===== src/rtl/alu_imm_pipeline_if.sv =====
// Bundles the ALU reg-imm issue port, the PRF read/forward operand buses and the
// writeback request. The slave modport is the pipeline; master is the surrounding core.
interface alu_imm_pipeline_if #(
  parameter int unsigned PRF_BANK_COUNT     = 4,
  parameter int unsigned LOG_PRF_BANK_COUNT = 2,
  parameter int unsigned LOG_PR_COUNT       = 7,
  parameter int unsigned LOG_ROB_ENTRIES    = 7
);
  logic                                 issue_valid;
  logic [3:0]                           issue_op;
  logic [11:0]                          issue_imm12;
  logic                                 issue_A_forward;
  logic                                 issue_A_is_zero;
  logic [LOG_PRF_BANK_COUNT-1:0]        issue_A_bank;
  logic [LOG_PR_COUNT-1:0]              issue_dest_PR;
  logic [LOG_ROB_ENTRIES-1:0]           issue_ROB_index;
  logic                                 issue_ready;

  logic                                 A_reg_read_ack;
  logic [PRF_BANK_COUNT-1:0][31:0]      reg_read_data_by_bank;
  logic [PRF_BANK_COUNT-1:0][31:0]      forward_data_by_bank;

  logic                                 WB_valid;
  logic [31:0]                          WB_data;
  logic [LOG_PR_COUNT-1:0]              WB_PR;
  logic [LOG_ROB_ENTRIES-1:0]           WB_ROB_index;
  logic                                 WB_ready;

  modport slave (
    input  issue_valid, issue_op, issue_imm12, issue_A_forward, issue_A_is_zero,
           issue_A_bank, issue_dest_PR, issue_ROB_index,
    output issue_ready,
    input  A_reg_read_ack, reg_read_data_by_bank, forward_data_by_bank,
    output WB_valid, WB_data, WB_PR, WB_ROB_index,
    input  WB_ready
  );

  modport master (
    output issue_valid, issue_op, issue_imm12, issue_A_forward, issue_A_is_zero,
           issue_A_bank, issue_dest_PR, issue_ROB_index,
    input  issue_ready,
    output A_reg_read_ack, reg_read_data_by_bank, forward_data_by_bank,
    input  WB_valid, WB_data, WB_PR, WB_ROB_index,
    output WB_ready
  );
endinterface


===== src/rtl/alu_imm_pipeline.sv =====
// RV32I OP-IMM execution pipe: operand collect (OC) -> execute (EX) -> writeback request (WB).
// One op per stage, in order, with a valid/ready writeback that holds its payload until accepted.
module alu_imm_pipeline #(
  parameter int unsigned PRF_BANK_COUNT     = 4,
  parameter int unsigned LOG_PRF_BANK_COUNT = 2,
  parameter int unsigned LOG_PR_COUNT       = 7,
  parameter int unsigned LOG_ROB_ENTRIES    = 7
) (
  input logic               CLK,
  input logic               nRST,
  alu_imm_pipeline_if.slave bus
);

  localparam logic [1:0] ST_NEW  = 2'd0;
  localparam logic [1:0] ST_WAIT = 2'd1;
  localparam logic [1:0] ST_HAVE = 2'd2;

  logic                          oc_valid_q, oc_valid_d;
  logic [1:0]                    oc_state_q, oc_state_d;
  logic [3:0]                    oc_op_q, oc_op_d;
  logic [11:0]                   oc_imm_q, oc_imm_d;
  logic                          oc_fwd_q, oc_fwd_d;
  logic                          oc_zero_q, oc_zero_d;
  logic [LOG_PRF_BANK_COUNT-1:0] oc_bank_q, oc_bank_d;
  logic [LOG_PR_COUNT-1:0]       oc_pr_q, oc_pr_d;
  logic [LOG_ROB_ENTRIES-1:0]    oc_rob_q, oc_rob_d;
  logic [31:0]                   saved_a_q, saved_a_d;

  logic                          ex_valid_q, ex_valid_d;
  logic [3:0]                    ex_op_q, ex_op_d;
  logic [11:0]                   ex_imm_q, ex_imm_d;
  logic [31:0]                   ex_a_q, ex_a_d;
  logic [LOG_PR_COUNT-1:0]       ex_pr_q, ex_pr_d;
  logic [LOG_ROB_ENTRIES-1:0]    ex_rob_q, ex_rob_d;

  logic                          wb_valid_q, wb_valid_d;
  logic [31:0]                   wb_data_q, wb_data_d;
  logic [LOG_PR_COUNT-1:0]       wb_pr_q, wb_pr_d;
  logic [LOG_ROB_ENTRIES-1:0]    wb_rob_q, wb_rob_d;

  logic        a_have_now;
  logic [31:0] a_now;
  logic        ex_advance, oc_advance, issue_ready, accept;
  logic [31:0] imm_sext, alu_result;
  logic [4:0]  shamt;

  always_comb begin
    // Operand A for the op in OC this cycle; zero beats forward beats PRF read.
    a_have_now = 1'b0;
    a_now      = '0;
    if (oc_valid_q) begin
      case (oc_state_q)
        ST_NEW: begin
          if (oc_zero_q) begin
            a_have_now = 1'b1;
          end else if (oc_fwd_q) begin
            a_have_now = 1'b1;
            a_now      = bus.forward_data_by_bank[oc_bank_q];
          end else if (bus.A_reg_read_ack) begin
            a_have_now = 1'b1;
            a_now      = bus.reg_read_data_by_bank[oc_bank_q];
          end
        end
        ST_WAIT: begin
          if (bus.A_reg_read_ack) begin
            a_have_now = 1'b1;
            a_now      = bus.reg_read_data_by_bank[oc_bank_q];
          end
        end
        ST_HAVE: begin
          a_have_now = 1'b1;
          a_now      = saved_a_q;
        end
        default: ;
      endcase
    end

    ex_advance  = ~wb_valid_q | bus.WB_ready;
    oc_advance  = oc_valid_q & a_have_now & (~ex_valid_q | ex_advance);
    issue_ready = ~oc_valid_q | oc_advance;
    accept      = bus.issue_valid & issue_ready;

    oc_valid_d = oc_valid_q;
    oc_state_d = oc_state_q;
    oc_op_d    = oc_op_q;
    oc_imm_d   = oc_imm_q;
    oc_fwd_d   = oc_fwd_q;
    oc_zero_d  = oc_zero_q;
    oc_bank_d  = oc_bank_q;
    oc_pr_d    = oc_pr_q;
    oc_rob_d   = oc_rob_q;
    saved_a_d  = saved_a_q;
    if (accept) begin
      oc_valid_d = 1'b1;
      oc_state_d = ST_NEW;
      oc_op_d    = bus.issue_op;
      oc_imm_d   = bus.issue_imm12;
      oc_fwd_d   = bus.issue_A_forward;
      oc_zero_d  = bus.issue_A_is_zero;
      oc_bank_d  = bus.issue_A_bank;
      oc_pr_d    = bus.issue_dest_PR;
      oc_rob_d   = bus.issue_ROB_index;
    end else if (oc_advance) begin
      oc_valid_d = 1'b0;
    end else if (oc_valid_q && a_have_now) begin
      // Blocked by EX: keep the forward/read value, those buses will not repeat it.
      oc_state_d = ST_HAVE;
      saved_a_d  = a_now;
    end else if (oc_valid_q && oc_state_q == ST_NEW) begin
      oc_state_d = ST_WAIT;
    end

    ex_valid_d = ex_valid_q;
    ex_op_d    = ex_op_q;
    ex_imm_d   = ex_imm_q;
    ex_a_d     = ex_a_q;
    ex_pr_d    = ex_pr_q;
    ex_rob_d   = ex_rob_q;
    if (oc_advance) begin
      ex_valid_d = 1'b1;
      ex_op_d    = oc_op_q;
      ex_imm_d   = oc_imm_q;
      ex_a_d     = a_now;
      ex_pr_d    = oc_pr_q;
      ex_rob_d   = oc_rob_q;
    end else if (ex_advance) begin
      ex_valid_d = 1'b0;
    end

    imm_sext = {{20{ex_imm_q[11]}}, ex_imm_q};
    shamt    = ex_imm_q[4:0];
    case (ex_op_q[2:0])
      3'b000:  alu_result = ex_a_q + imm_sext;
      3'b010:  alu_result = {31'b0, $signed(ex_a_q) < $signed(imm_sext)};
      3'b011:  alu_result = {31'b0, ex_a_q < imm_sext};
      3'b100:  alu_result = ex_a_q ^ imm_sext;
      3'b110:  alu_result = ex_a_q | imm_sext;
      3'b111:  alu_result = ex_a_q & imm_sext;
      3'b001:  alu_result = ex_a_q << shamt;
      3'b101:  alu_result = ex_op_q[3] ? 32'($signed(ex_a_q) >>> shamt) : (ex_a_q >> shamt);
      default: alu_result = '0;
    endcase

    wb_valid_d = wb_valid_q;
    wb_data_d  = wb_data_q;
    wb_pr_d    = wb_pr_q;
    wb_rob_d   = wb_rob_q;
    if (ex_valid_q && ex_advance) begin
      wb_valid_d = 1'b1;
      wb_data_d  = alu_result;
      wb_pr_d    = ex_pr_q;
      wb_rob_d   = ex_rob_q;
    end else if (bus.WB_ready) begin
      wb_valid_d = 1'b0;
    end
  end

  always_ff @(posedge CLK or negedge nRST) begin
    if (!nRST) begin
      oc_valid_q <= 1'b0;
      oc_state_q <= ST_NEW;
      oc_op_q    <= '0;
      oc_imm_q   <= '0;
      oc_fwd_q   <= 1'b0;
      oc_zero_q  <= 1'b0;
      oc_bank_q  <= '0;
      oc_pr_q    <= '0;
      oc_rob_q   <= '0;
      saved_a_q  <= '0;
      ex_valid_q <= 1'b0;
      ex_op_q    <= '0;
      ex_imm_q   <= '0;
      ex_a_q     <= '0;
      ex_pr_q    <= '0;
      ex_rob_q   <= '0;
      wb_valid_q <= 1'b0;
      wb_data_q  <= '0;
      wb_pr_q    <= '0;
      wb_rob_q   <= '0;
    end else begin
      oc_valid_q <= oc_valid_d;
      oc_state_q <= oc_state_d;
      oc_op_q    <= oc_op_d;
      oc_imm_q   <= oc_imm_d;
      oc_fwd_q   <= oc_fwd_d;
      oc_zero_q  <= oc_zero_d;
      oc_bank_q  <= oc_bank_d;
      oc_pr_q    <= oc_pr_d;
      oc_rob_q   <= oc_rob_d;
      saved_a_q  <= saved_a_d;
      ex_valid_q <= ex_valid_d;
      ex_op_q    <= ex_op_d;
      ex_imm_q   <= ex_imm_d;
      ex_a_q     <= ex_a_d;
      ex_pr_q    <= ex_pr_d;
      ex_rob_q   <= ex_rob_d;
      wb_valid_q <= wb_valid_d;
      wb_data_q  <= wb_data_d;
      wb_pr_q    <= wb_pr_d;
      wb_rob_q   <= wb_rob_d;
    end
  end

  assign bus.issue_ready  = issue_ready;
  assign bus.WB_valid     = wb_valid_q;
  assign bus.WB_data      = wb_data_q;
  assign bus.WB_PR        = wb_pr_q;
  assign bus.WB_ROB_index = wb_rob_q;

endmodule


===== src/flat_wrapper.sv =====
// flat-port wrapper written by rule: the top's interface ports become plain ports
module alu_imm_pipeline_flat 
#(
  parameter int unsigned PRF_BANK_COUNT     = 4,
  parameter int unsigned LOG_PRF_BANK_COUNT = 2,
  parameter int unsigned LOG_PR_COUNT       = 7,
  parameter int unsigned LOG_ROB_ENTRIES    = 7
)
  (CLK, nRST, bus_issue_valid, bus_issue_op, bus_issue_imm12, bus_issue_A_forward, bus_issue_A_is_zero, bus_issue_A_bank, bus_issue_dest_PR, bus_issue_ROB_index, bus_issue_ready, bus_A_reg_read_ack, bus_reg_read_data_by_bank, bus_forward_data_by_bank, bus_WB_valid, bus_WB_data, bus_WB_PR, bus_WB_ROB_index, bus_WB_ready);
  alu_imm_pipeline_if #(.PRF_BANK_COUNT(PRF_BANK_COUNT), .LOG_PRF_BANK_COUNT(LOG_PRF_BANK_COUNT), .LOG_PR_COUNT(LOG_PR_COUNT), .LOG_ROB_ENTRIES(LOG_ROB_ENTRIES)) bus_i ();
  input logic CLK;
  input logic nRST;
  input wire logic [$bits(bus_i.issue_valid)-1:0] bus_issue_valid;
  input wire logic [$bits(bus_i.issue_op)-1:0] bus_issue_op;
  input wire logic [$bits(bus_i.issue_imm12)-1:0] bus_issue_imm12;
  input wire logic [$bits(bus_i.issue_A_forward)-1:0] bus_issue_A_forward;
  input wire logic [$bits(bus_i.issue_A_is_zero)-1:0] bus_issue_A_is_zero;
  input wire logic [$bits(bus_i.issue_A_bank)-1:0] bus_issue_A_bank;
  input wire logic [$bits(bus_i.issue_dest_PR)-1:0] bus_issue_dest_PR;
  input wire logic [$bits(bus_i.issue_ROB_index)-1:0] bus_issue_ROB_index;
  output wire logic [$bits(bus_i.issue_ready)-1:0] bus_issue_ready;
  input wire logic [$bits(bus_i.A_reg_read_ack)-1:0] bus_A_reg_read_ack;
  input wire logic [$bits(bus_i.reg_read_data_by_bank)-1:0] bus_reg_read_data_by_bank;
  input wire logic [$bits(bus_i.forward_data_by_bank)-1:0] bus_forward_data_by_bank;
  output wire logic [$bits(bus_i.WB_valid)-1:0] bus_WB_valid;
  output wire logic [$bits(bus_i.WB_data)-1:0] bus_WB_data;
  output wire logic [$bits(bus_i.WB_PR)-1:0] bus_WB_PR;
  output wire logic [$bits(bus_i.WB_ROB_index)-1:0] bus_WB_ROB_index;
  input wire logic [$bits(bus_i.WB_ready)-1:0] bus_WB_ready;
  assign bus_i.issue_valid = bus_issue_valid;
  assign bus_i.issue_op = bus_issue_op;
  assign bus_i.issue_imm12 = bus_issue_imm12;
  assign bus_i.issue_A_forward = bus_issue_A_forward;
  assign bus_i.issue_A_is_zero = bus_issue_A_is_zero;
  assign bus_i.issue_A_bank = bus_issue_A_bank;
  assign bus_i.issue_dest_PR = bus_issue_dest_PR;
  assign bus_i.issue_ROB_index = bus_issue_ROB_index;
  assign bus_issue_ready = bus_i.issue_ready;
  assign bus_i.A_reg_read_ack = bus_A_reg_read_ack;
  assign bus_i.reg_read_data_by_bank = bus_reg_read_data_by_bank;
  assign bus_i.forward_data_by_bank = bus_forward_data_by_bank;
  assign bus_WB_valid = bus_i.WB_valid;
  assign bus_WB_data = bus_i.WB_data;
  assign bus_WB_PR = bus_i.WB_PR;
  assign bus_WB_ROB_index = bus_i.WB_ROB_index;
  assign bus_i.WB_ready = bus_WB_ready;
  alu_imm_pipeline #(.PRF_BANK_COUNT(PRF_BANK_COUNT), .LOG_PRF_BANK_COUNT(LOG_PRF_BANK_COUNT), .LOG_PR_COUNT(LOG_PR_COUNT), .LOG_ROB_ENTRIES(LOG_ROB_ENTRIES)) u_core (.CLK(CLK), .nRST(nRST), .bus(bus_i));
endmodule

===== config.mk =====
export PLATFORM = asap7
export DESIGN_NAME = alu_imm_pipeline_flat
export DESIGN_NICKNAME = d
export VERILOG_FILES = /design/src/rtl/alu_imm_pipeline_if.sv /design/src/rtl/alu_imm_pipeline.sv /design/src/flat_wrapper.sv
export SDC_FILE = /design/constraint.sdc
export NUM_CORES = 1
export LEC_CHECK = 0
export BUFFER_PORTS_ARGS = -buffer_cell BUFx2_ASAP7_75t_R
export CAP_MARGIN = 20
export CORE_MARGIN = 3
export CORE_UTILIZATION = 42
export CORNER = TC
export CTS_CLUSTER_DIAMETER = 20
export DETAILED_ROUTE_END_ITERATION = 16
export REMOVE_ABC_BUFFERS = 1
export SYNTH_ARGS = -nofsm -noshare
export SYNTH_HDL_FRONTEND = slang
export SYNTH_SLANG_ARGS = --single-unit

===== constraint.sdc =====
# times in ps, capacitances in fF
create_clock -name CLK -period 850 [get_ports CLK]
set_input_delay 85 -clock CLK [delete_from_list [all_inputs] [get_ports CLK]]
set_output_delay 85 -clock CLK [all_outputs]
set_load 5 [all_outputs]

* Word level (Yosys, flattened, before mapping)
Index checks and enable logic that the tools add are counted.
** Operators by class
- Add/sub/neg operators :: 1
- Magnitude comparators :: 3
- Equality and inequality tests :: 10
- Shift-type cells :: 3
- Mux-type cells :: 26
- Bitwise operators :: 14
- Reductions and logical operators :: 11
** Operator list (count)
- one-hot mux 32 bit (8 select lines) :: 1
- two-way mux 32 bit :: 7
- binary-select mux 32 bit (select 2 bit) :: 2
- one-hot mux 32 bit (3 select lines) :: 1
- adder 32 bit :: 1
- bitwise AND 32 bit :: 1
- < comparator 32 x 12 -> 1 bit :: 1
- < comparator 32 bit :: 1
- bitwise OR 32 bit :: 1
- left shift 32 x 5 -> 32 bit :: 1
- >> shifter 32 x 5 -> 32 bit :: 1
- >>> shifter 32 x 5 -> 32 bit :: 1
- bitwise XOR 32 bit :: 1
- == test 3 bit (second input constant) :: 4
- two-way mux 1 bit :: 10
- two-way mux 2 bit :: 4
- == test 3 x 2 -> 1 bit (second input constant) :: 2
- nonzero test 2 bit :: 3
- inverter 1 bit :: 5
- bitwise AND 1 bit :: 3
- == test 3 x 1 -> 1 bit (second input constant) :: 1
- logical AND 1 bit :: 3
- logical NOT 3 bit :: 1
- < comparator 2 x 3 -> 1 bit (second input constant) :: 1
- other kinds (9) :: 11
** Storage, ports and cells
- Bits in registers :: 179
- Input port bits :: 295
- Output and inout bits :: 48
- Word-level logic and storage cells :: 88

* Depth between registers and ports, before layout
Gate-level depths: netlist of run 1.
- Depth after elaboration :: 11
- Mapped depth :: 12
- Depth with buffers taken out :: 10

* Worst setup path before layout of run 1
OpenSTA, ideal clock, no wires.
- Path kind :: register to register
- Start point :: register u_core.ex_imm_q[0]
- End point :: register u_core.wb_data_q[26] (netlist: u_core.bus.WB_data[26])
- Setup time :: 22.2 ps
- Data arrival time :: 377.3 ps
- Required time :: 827.8 ps
- Path slack :: 450.5 ps
- Cell stages (with the launch flop) :: 13
- Path buffers :: 2
- Period minus slack after synthesis :: 399.5 ps
- Path through :: DFFASRHQNx1 > BUFx6f > OR2x2 > BUFx2 > FAx1 > INVx1 > MAJx2 > MAJx2 > OA22x2 > OAI21x1 > AO211x2 > AO21x1 > AND4x1
** On the way
- Word-level cells in the longest chain between the ends :: 3
- Elaborated cells on any way between the ends :: 6
- Those cells by class :: add/sub: 1; shift: 3; mux: 2
** Ends and longest elaborated chain
- from (decl) :: RTL line alu_imm_pipeline.sv:31 : logic [11:0] ex_imm_q, ex_imm_d;
- from (signal assigned) :: RTL line alu_imm_pipeline.sv:193 : ex_imm_q <= ex_imm_d;
- parallel branches: the longest is 2 deep, another holds adder 32 bit
- one-hot mux 32 bit (8 select lines) * :: RTL line alu_imm_pipeline.sv:132 : case (ex_op_q[2:0])
- to (signal assigned) :: RTL line alu_imm_pipeline.sv:198 : wb_data_q <= wb_data_d;
- to (decl) :: RTL line alu_imm_pipeline.sv:37 : logic [31:0] wb_data_q, wb_data_d;
Mark *: on every way between the ends.
A chain may end at the register's enable or synchronous reset.

* Worst setup path after layout of run 1
- Start point :: register u_core.ex_imm_q[2]
- End point :: register u_core.wb_data_q[4] (netlist: u_core.bus.WB_data[4])
The elaborated chain is that of the path after synthesis.

==> summary.md, run 1 <==
| Metric | Value |
|---|---|
| Cell accounting for the most synthesized area | `DFFASRHQNx1` |
| DRT Pass-1 Iters | `4` |
| Most frequent cell after synthesis | `NAND2x1` |
| Avg WL per Cell | `between 3 and 4 um` |
| Sequential share of power | `0.182` |
| Total global-route track usage | `0.106` |
| Pwr Density | `11200 nW/um^2` |
| Share of the synthesized area in the top cell type | `0.240` |
| Final Max Tran Viols | `0` |
| Chip height | `around 32 um` |
| RSZ-0062 raised after global routing | `false` |
| Switch share | `0.490` |
| Synth warnings | `1` |
| Slew HR | `0.0915` |
| Synth Flop Type | `DFFASRHQNx1` |
| Critical Path Sink Type | `flip-flop` |
| Via density | `approximately 8.5` |
| CP required | `just over 900 ps` |
| Tot Pwr | `about 3500 uW` |
| Core Region | `663 um^2` |
| Total length of routed M4 wires | `~1800 um` |
| PortBufs | `342` |
| P_int | `1800 uW` |
| GP Congestion | `0.637` |
| DRC | `0` |
| Final wirelength | `9440 um` |
| Max-cap violations | `0` |
| Ranking of synthesized cells by area | `DFFASRHQNx1 24%, OA211x2 12%, NAND2x1 9.3%, OA21x2 6.1%, BUFx2 5.7%` |
| Largest net degree at the start of global routing | `170` |
| Fin crit share | `0.658` |
| First-pass GRT wire length | `approximately 14000 um` |
| Logic pwr share | `0.739` |
| Fill count | `3738` |
| Worst vdd ir | `3.77 mV` |
| Cell Rows | `95` |
| Crit-path max FO | `67` |
| FMAX | `approximately 1800 MHz` |
| Final Util | `0.476` |
| Shortest period the worst path allows | `559 ps` |
| CTS tree | `built` |
| Final Hold Viols | `0` |
| TritonCTS Buffers | `17` |
| Cell count after synthesis | `2395` |
| Most frequent cells after synthesis | `300 x NAND2x1, 282 x OA211x2, 245 x INVx1` |
| Arr. time, crit path | `between 600 and 700 ps` |
| Wl on M2 | `3130 um` |
| FFs w/ async S/R, synth | `1.00` |
| I/O Pins | `343` |
| Hold Path Cell Cnt | `2` |
| Hold WC Path Type | `primary input to flip-flop` |
| Vias in the first global route | `approximately 22000` |
| Antenna-violating nets left | `0` |
| Cells on worst reg2reg path | `8` |
| Skew-Pair Late Insertion Delay | `88 ps` |
| Post-CTS setup buffers | `0` |
| Clock skew | `10.9 ps` |
| Pre-CTS setup slack | `330 ps` |
| Yosys reg bits | `179` |
| Clk pwr share | `0.080` |
| Antenna diode count | `0` |
| Grt ovf | `0` |
| Register area share after synthesis | `0.240` |
| Mapped Avg Cell Area | `0.118 um^2` |
| M3 Routed Length | `4060 um` |
| Worst-Margin Slew | `291 ps` |
| LEAKAGE | `0.222 uW` |
| Count of cell types in the netlist | `~50` |
| Worst setup margin | `approximately 290 ps` |
| DP HPWL | `7240 um` |
| Die width | `about 32 um` |
| Run status | `completed` |
| P&R area growth vs syn | `11.8%` |
| Starting Density | `0.426` |
| H-tree Lvls | `4` |
| Inst Count DP | `2940` |
| Die Area | `1020 um^2` |
| Syn Std Cell Area | `between 200 and 300 um^2` |
| Longest Clk Path Bufs | `2` |
| Post-Layout Cell Count | `2974` |
| Num Clock Sinks | `179` |
| Share of cells above drive strength 1 | `0.418` |
| Critical path start-end classification | `flip-flop to flip-flop` |
| CTS clk-pin slew, worst paths | `16 ps` |
| Critical Path Source Type | `flip-flop` |
| Setup_tns | `0 ps` |
| Vias | `approximately 25000` |
| Iter 0 DRT Violations | `between 1000 and 1500` |
| Clk root buf | `BUFx8` |
| NumNets Final | `3019` |
| Endpoints failing setup | `0` |
| Switching power | `1730 uW` |
power by group through the flow:
| stage | Sequential, uW | Clock [uW] | Combinational [uW] |
|---|---|---|---|
| 3_3_place_gp | 639 | 0 | 2550 |
| 4_1_cts | 635 | 285 | 2570 |
| 3_5_place_dp | 640 | 0 | 2560 |
| 2_1_floorplan | 718 | 0 | 2100 |
| 6_report | 641 | 282 | 2610 |
| 5_1_grt | 649 | 294 | 2690 |
metrics by stage:
step	hold WS, ps	instance area [um^2]
floorplan	54.4	272
global placement	55.6	307
detailed placement	55.9	307
CTS	3.49	315
global route	4.88	316
finish	9.32	316
flip-flops by register name, indices dropped and copies added, names as in the netlist:
| register | count |
|---|---|
| u_core.oc_state_q | 2 |
| u_core.ex_valid_q | 1 |
| u_core.oc_bank_q | 2 |
| u_core.ex_imm_q | 12 |
| u_core.ex_a_q | 32 |
| u_core.oc_imm_q | 12 |
| u_core.bus.WB_valid | 1 |
| u_core.oc_op_q | 4 |
| u_core.oc_zero_q | 1 |
| u_core.ex_pr_q | 7 |
| u_core.oc_pr_q | 7 |
| u_core.oc_valid_q | 1 |
| u_core.ex_rob_q | 7 |
| u_core.bus.WB_ROB_index | 7 |
| u_core.bus.WB_PR | 7 |
| u_core.oc_rob_q | 7 |
| u_core.bus.WB_data | 32 |
| u_core.ex_op_q | 4 |
| u_core.oc_fwd_q | 1 |
| u_core.saved_a_q | 32 |
layout make-up:
cell class / instances / area, um^2 / share of cell area
multi-input combinational: 1726 / 185 / 0.587
clock inverter: 14 / 3.16 / 0.0100
timing repair buffer: 373 / 28.3 / 0.0896
clock buffer: 18 / 5.51 / 0.0174
tie: 179 / 7.83 / 0.0248
inverter: 247 / 10.9 / 0.0345
sequential: 179 / 67.9 / 0.215
tap: 238 / 6.94 / 0.0220
worst max-delay path: stages, from the launching register on:
cell,delay (ps)
DFFASRHQNx1,127
BUFx3,95
OA211x2,87
AO211x2,28
AO32x1,30
AO22x1,36
OA211x2,38
OR4x1,38
OA211x2,38
final timing paths:
kind                                                endpoint  slack, ps                        startpoint
min reg2reg                 u_core.saved_a_q[29]$_DFFE_PN0P_         55  u_core.saved_a_q[29]$_DFFE_PN0P_
max in group asynchronous  u_core.bus.WB_data[9]$_DFFE_PN0P_        642                              nRST
min                         u_core.oc_state_q[1]$_DFFE_PN0P_          9                   bus_issue_valid
max reg2reg                u_core.bus.WB_data[4]$_DFFE_PN0P_        291    u_core.ex_imm_q[2]$_DFFE_PN0P_
min in group asynchronous    u_core.bus.WB_PR[5]$_DFFE_PN0P_         11                              nRST
max                        u_core.bus.WB_data[4]$_DFFE_PN0P_        291    u_core.ex_imm_q[2]$_DFFE_PN0P_
routing by layer:
layer | GRT usage | vias to the layer above
M1 | - | 9054
M7 | 0 | -
M4 | 0.0779 | 292
M5 | 0.0359 | 2
M3 | 0.189 | 2162
M6 | 0 | 0
M2 | 0.219 | 13800
cells by family (layout without fill, tap and decap cells):
logic type      count (synthesis)  in the layout  synth area share
buf+inv                       489            652             0.104
simple gates                  737            737             0.236
xor+xnor                       56             56            0.0318
flops                         179            179             0.240
fa+ha+maj                      14             14           0.00686
other cells                     1            179          0.000155
compound gates                919            919             0.382
cells in the final DEF (no fill, tap or decap), types with 71 or more instances in the layout:
cell	netlist	final
OR3x1	115	115
OA211x2	282	282
NOR2x1	71	71
BUFx2	221	342
INVx1	245	241
DFFASRHQNx1	179	179
AO21x1	133	133
OAI21x1	75	75
TIEHIx1	1	179
NAND2x1	300	300
OA21x2	170	170
repair_timing:
action                     in CTS  in global routing
hold buffers                    0                  1
hold endpoints to repair        0                  3
gates resized for setup         0                  0
setup endpoints to repair       0                  0
(Power assumes the default switching activity.)
==> run 2, diff against run 1 <==
ABC_AREA = 1   (was default)
PLACE_DENSITY = 0.66   (was default)
clock period = 490 ps   (was 850 ps; I/O delays follow)
==> run 2 against run 1 <==
Largest cell class unchanged. Critical path type is now flip-flop to output port. Critical endpoint is now bus_issue_ready. Flip-flop and latch count unchanged. Die area increased by 2.5%. Cell count increased by 12%. Sequential share of layout area decreased by 1.3 points.
==> summary.md, run 2 <==
| Metric | Value |
|---|---|
| Run status | `completed` |
| PortBufs | `342 (unchanged)` |
| H-tree Lvls | `4 (unchanged)` |
| Fin crit share | `0.922` |
| Shortest period the worst path allows | `around 450 ps` |
| TritonCTS Buffers | `17 (unchanged)` |
| Core Region | `682 um^2 (+2.7%)` |
| CTS tree | `built` |
| Critical Path Source Type | `flip-flop` |
| First-pass GRT wire length | `13300 um (-1.5%)` |
| Register area share after synthesis | `0.233 (-0.00727)` |
| Antenna-violating nets left | `0 (unchanged)` |
| Vias in the first global route | `22700 (+2.9%)` |
| Vias | `25300 (+0.25%)` |
| Most used cell, CP | `INVx1` |
| Most frequent cell after synthesis | `AO21x1` |
| Most frequent cells after synthesis | `384 x AO21x1, 330 x NOR2x1, 257 x INVx1, 257 x OA21x2, 244 x NAND2x1` |
| Antenna diode count | `0 (unchanged)` |
| Pre-CTS setup slack | `81.1 ps (-249 ps)` |
| Arr. time, crit path | `403 ps (-233 ps)` |
| I/O Pins | `343 (unchanged)` |
| Worst vdd ir | `5.14 mV (+36%)` |
| Clock skew | `31.6 ps (+20.7 ps)` |
| Clk root buf | `BUFx8` |
| Fill count | `3705 (-0.88%)` |
| Critical path start-end classification | `flip-flop to output port` |
| Iter 0 DRT Violations | `578 (-45%)` |
| FFs w/ async S/R, synth | `1.00 (unchanged)` |
| GP Congestion | `0.616 (-3.2%)` |
| Grt ovf | `0 (unchanged)` |
| Slew HR | `0.237 (+0.146)` |
| RSZ-0062 raised after global routing | `false` |
| Share of cells above drive strength 1 | `0.303 (-0.115)` |
| Ranking of synthesized cells by area | `DFFASRHQNx1 23%, AO21x1 12%, NOR2x1 9.9%, AOI21x1 9.4%, OA21x2 9.0%` |
| P&R area growth vs syn | `15.6%` |
| Die width | `32.3 um (+1.3%)` |
| LEAKAGE | `0.259 uW (+17%)` |
| Via density | `7.59 (-11%)` |
| Cell accounting for the most synthesized area | `DFFASRHQNx1` |
| Final Hold Viols | `0 (unchanged)` |
| Crit path largest cell delay | `77 ps (-50 ps)` |
| Longest Clk Path Bufs | `2 (unchanged)` |
| Final Max Tran Viols | `0 (unchanged)` |
| DRC | `0 (unchanged)` |
| NumNets Final | `3382 (+12%)` |
| Chip height | `32.3 um (+1.3%)` |
| Worst-Margin Slew | `244 ps (-46.6 ps)` |
| Skew-Pair Late Insertion Delay | `103 ps (+16 ps)` |
| DRT Pass-1 Iters | `4 (unchanged)` |
| Slowest CP cell | `DFFASRHQNx1` |
| Num Clock Sinks | `179 (unchanged)` |
| Count of cell types in the netlist | `42 (-18%)` |
| Synth warnings | `1 (unchanged)` |
| Cell Rows | `96 (+1.1%)` |
| FMAX | `around 2200 MHz` |
| Synth Flop Type | `DFFASRHQNx1` |
| Largest net degree at the start of global routing | `130 (-24%)` |
| Worst setup margin | `38.2 ps (-253 ps)` |
| Final wirelength | `9130 um (-3.3%)` |
| Mapped Avg Cell Area | `0.112 um^2 (-5.0%)` |
| Endpoints failing setup | `0 (unchanged)` |
| Post-Layout Cell Count | `3340 (+12%)` |
| Share of the synthesized area in the top cell type | `0.233 (-0.00727)` |
| Pwr Density | `14500 nW/um^2 (+30%)` |
| Max-cap violations | `0 (unchanged)` |
| DP HPWL | `7400 um (+2.3%)` |
| Yosys reg bits | `179 (unchanged)` |
| Die Area | `1050 um^2 (+2.5%)` |
| Starting Density | `0.427 (+0.00158)` |
| Crit-path max FO | `16 (-76%)` |
| CP required | `441 ps (-486 ps)` |
| Worst path cell trace | `INVx1, AO21x1, NAND2x1, AND3x1, BUFx3, NOR2x1, INVx1, BUFx2` |
| Commonest non-fill, non-tap cells in the layout | `421 x BUFx2, 384 x AO21x1, 330 x NOR2x1` |
| Total global-route track usage | `0.102 (-0.00362)` |
| Critical Path Sink Type | `output port` |
| Syn Std Cell Area | `291 um^2 (+3.1%)` |
| Hold WC Path Type | `primary input to flip-flop` |
| Avg WL per Cell | `2.73 um (-14%)` |
| CTS clk-pin slew, worst paths | `18 ps (+2 ps)` |
| Most common cell after layout, fill and taps aside | `BUFx2` |
| Inst Count DP | `3229 (+9.8%)` |
| Cell count after synthesis | `2601 (+8.6%)` |
==> run 2: area by class of cell <==
class	count	area [um^2]	area share
Multi-Input combinational cell	1969	198	0.586
Tap cell	241	7.03	0.0209
Clock buffer	19	5.58	0.0166
Inverter	264	11.8	0.0351
Tie cell	179	7.83	0.0232
Timing Repair Buffer	476	36.7	0.109
Clock inverter	13	2.57	0.00762
Sequential cell	179	67.9	0.201
==> run 2: worst paths after layout <==
| check | startpoint | endpoint | slack (ps) | depth (start not counted) |
|---|---|---|---|---|
| min in group asynchronous | nRST | u_core.bus.WB_ROB_index[1]$_DFFE_PN0P_ | 4 | 3 |
| setup / recovery | u_core.oc_state_q[0]$_DFFE_PN0P_ | bus_issue_ready | 38 | 8 |
| hold reg to reg | u_core.bus.WB_data[14]$_DFFE_PN0P_ | u_core.bus.WB_data[14]$_DFFE_PN0P_ | 59 | 1 |
| max in group asynchronous | nRST | u_core.ex_a_q[15]$_DFFE_PN0P_ | 324 | 4 |
| hold / removal | bus_issue_A_bank[1] | u_core.oc_bank_q[1]$_DFFE_PN0P_ | 3 | 4 |
| setup reg to reg | u_core.ex_imm_q[2]$_DFFE_PN0P_ | u_core.bus.WB_data[17]$_DFFE_PN0P_ | 42 | 10 |
==> run 2: report_power, final <==
part | switching [uW] | internal (uW) | total [uW]
Combinational | 2190 | 1380 | 3570
Clock | 220 | 264 | 484
Sequential | 174 | 669 | 843
==> run 2: critical path: cells and delay by family, from the launching register on <==
| kind | cells | cell delay [ps] |
|---|---|---|
| flops | 1 | 77 |
| buf+inv | 4 | 109 |
| simple gates | 3 | 84 |
| compound gates | 1 | 30 |
==> run 2: per-layer routing <==
metal | routed length, um | share of wire | GRT usage | up-vias
M1 | - | - | - | 9532
M2 | 3080 | 0.34 | 0.219 | 13700
M3 | 4010 | 0.44 | 0.186 | 1837
M4 | 1560 | 0.17 | 0.0619 | 228
M5 | 477 | 0.052 | 0.0361 | 4
M6 | 0 | 0 | 0 | 0
M7 | 0 | 0 | 0 | -
==> run 2: cell families after synthesis <==
family | count (synthesis) | share of synthesized area
xor gates and xnor gates | 36 | 0.0199
AOI/OAI and AO/OA | 1153 | 0.416
other | 1 | 0.000150
DFF | 179 | 0.233
and+or+nand+nor | 777 | 0.240
adders and majority gates | 3 | 0.00160
buffers and inverters | 452 | 0.0889
==> run 2: repair_timing <==
item / 4_1_cts / 5_1_grt
hold buffers: 72 / 7
gates resized for setup: 0 / 0
setup buffers: 0 / 0
endpoints found under the hold margin: 106 / 31
==> run 2: through the flow <==
| stage | hold WS [ps] | TNS [ps] | cell area (um^2) | util | power (uW) |
|---|---|---|---|---|---|
| 3_5_place_dp | 59.6 | 0 | 323 | 0.474 | 4380 |
| 3_3_place_gp | 59.1 | 0 | 323 | 0.474 | 4340 |
| 2_1_floorplan | 27.8 | -72369 | 285 | - | 3840 |
| 4_1_cts | 2.05 | 0 | 336 | 0.494 | 4870 |
| 5_1_grt | -0.647 | 0 | 337 | 0.494 | 5070 |
| 6_report | 2.78 | 0 | 337 | 0.494 | 4900 |
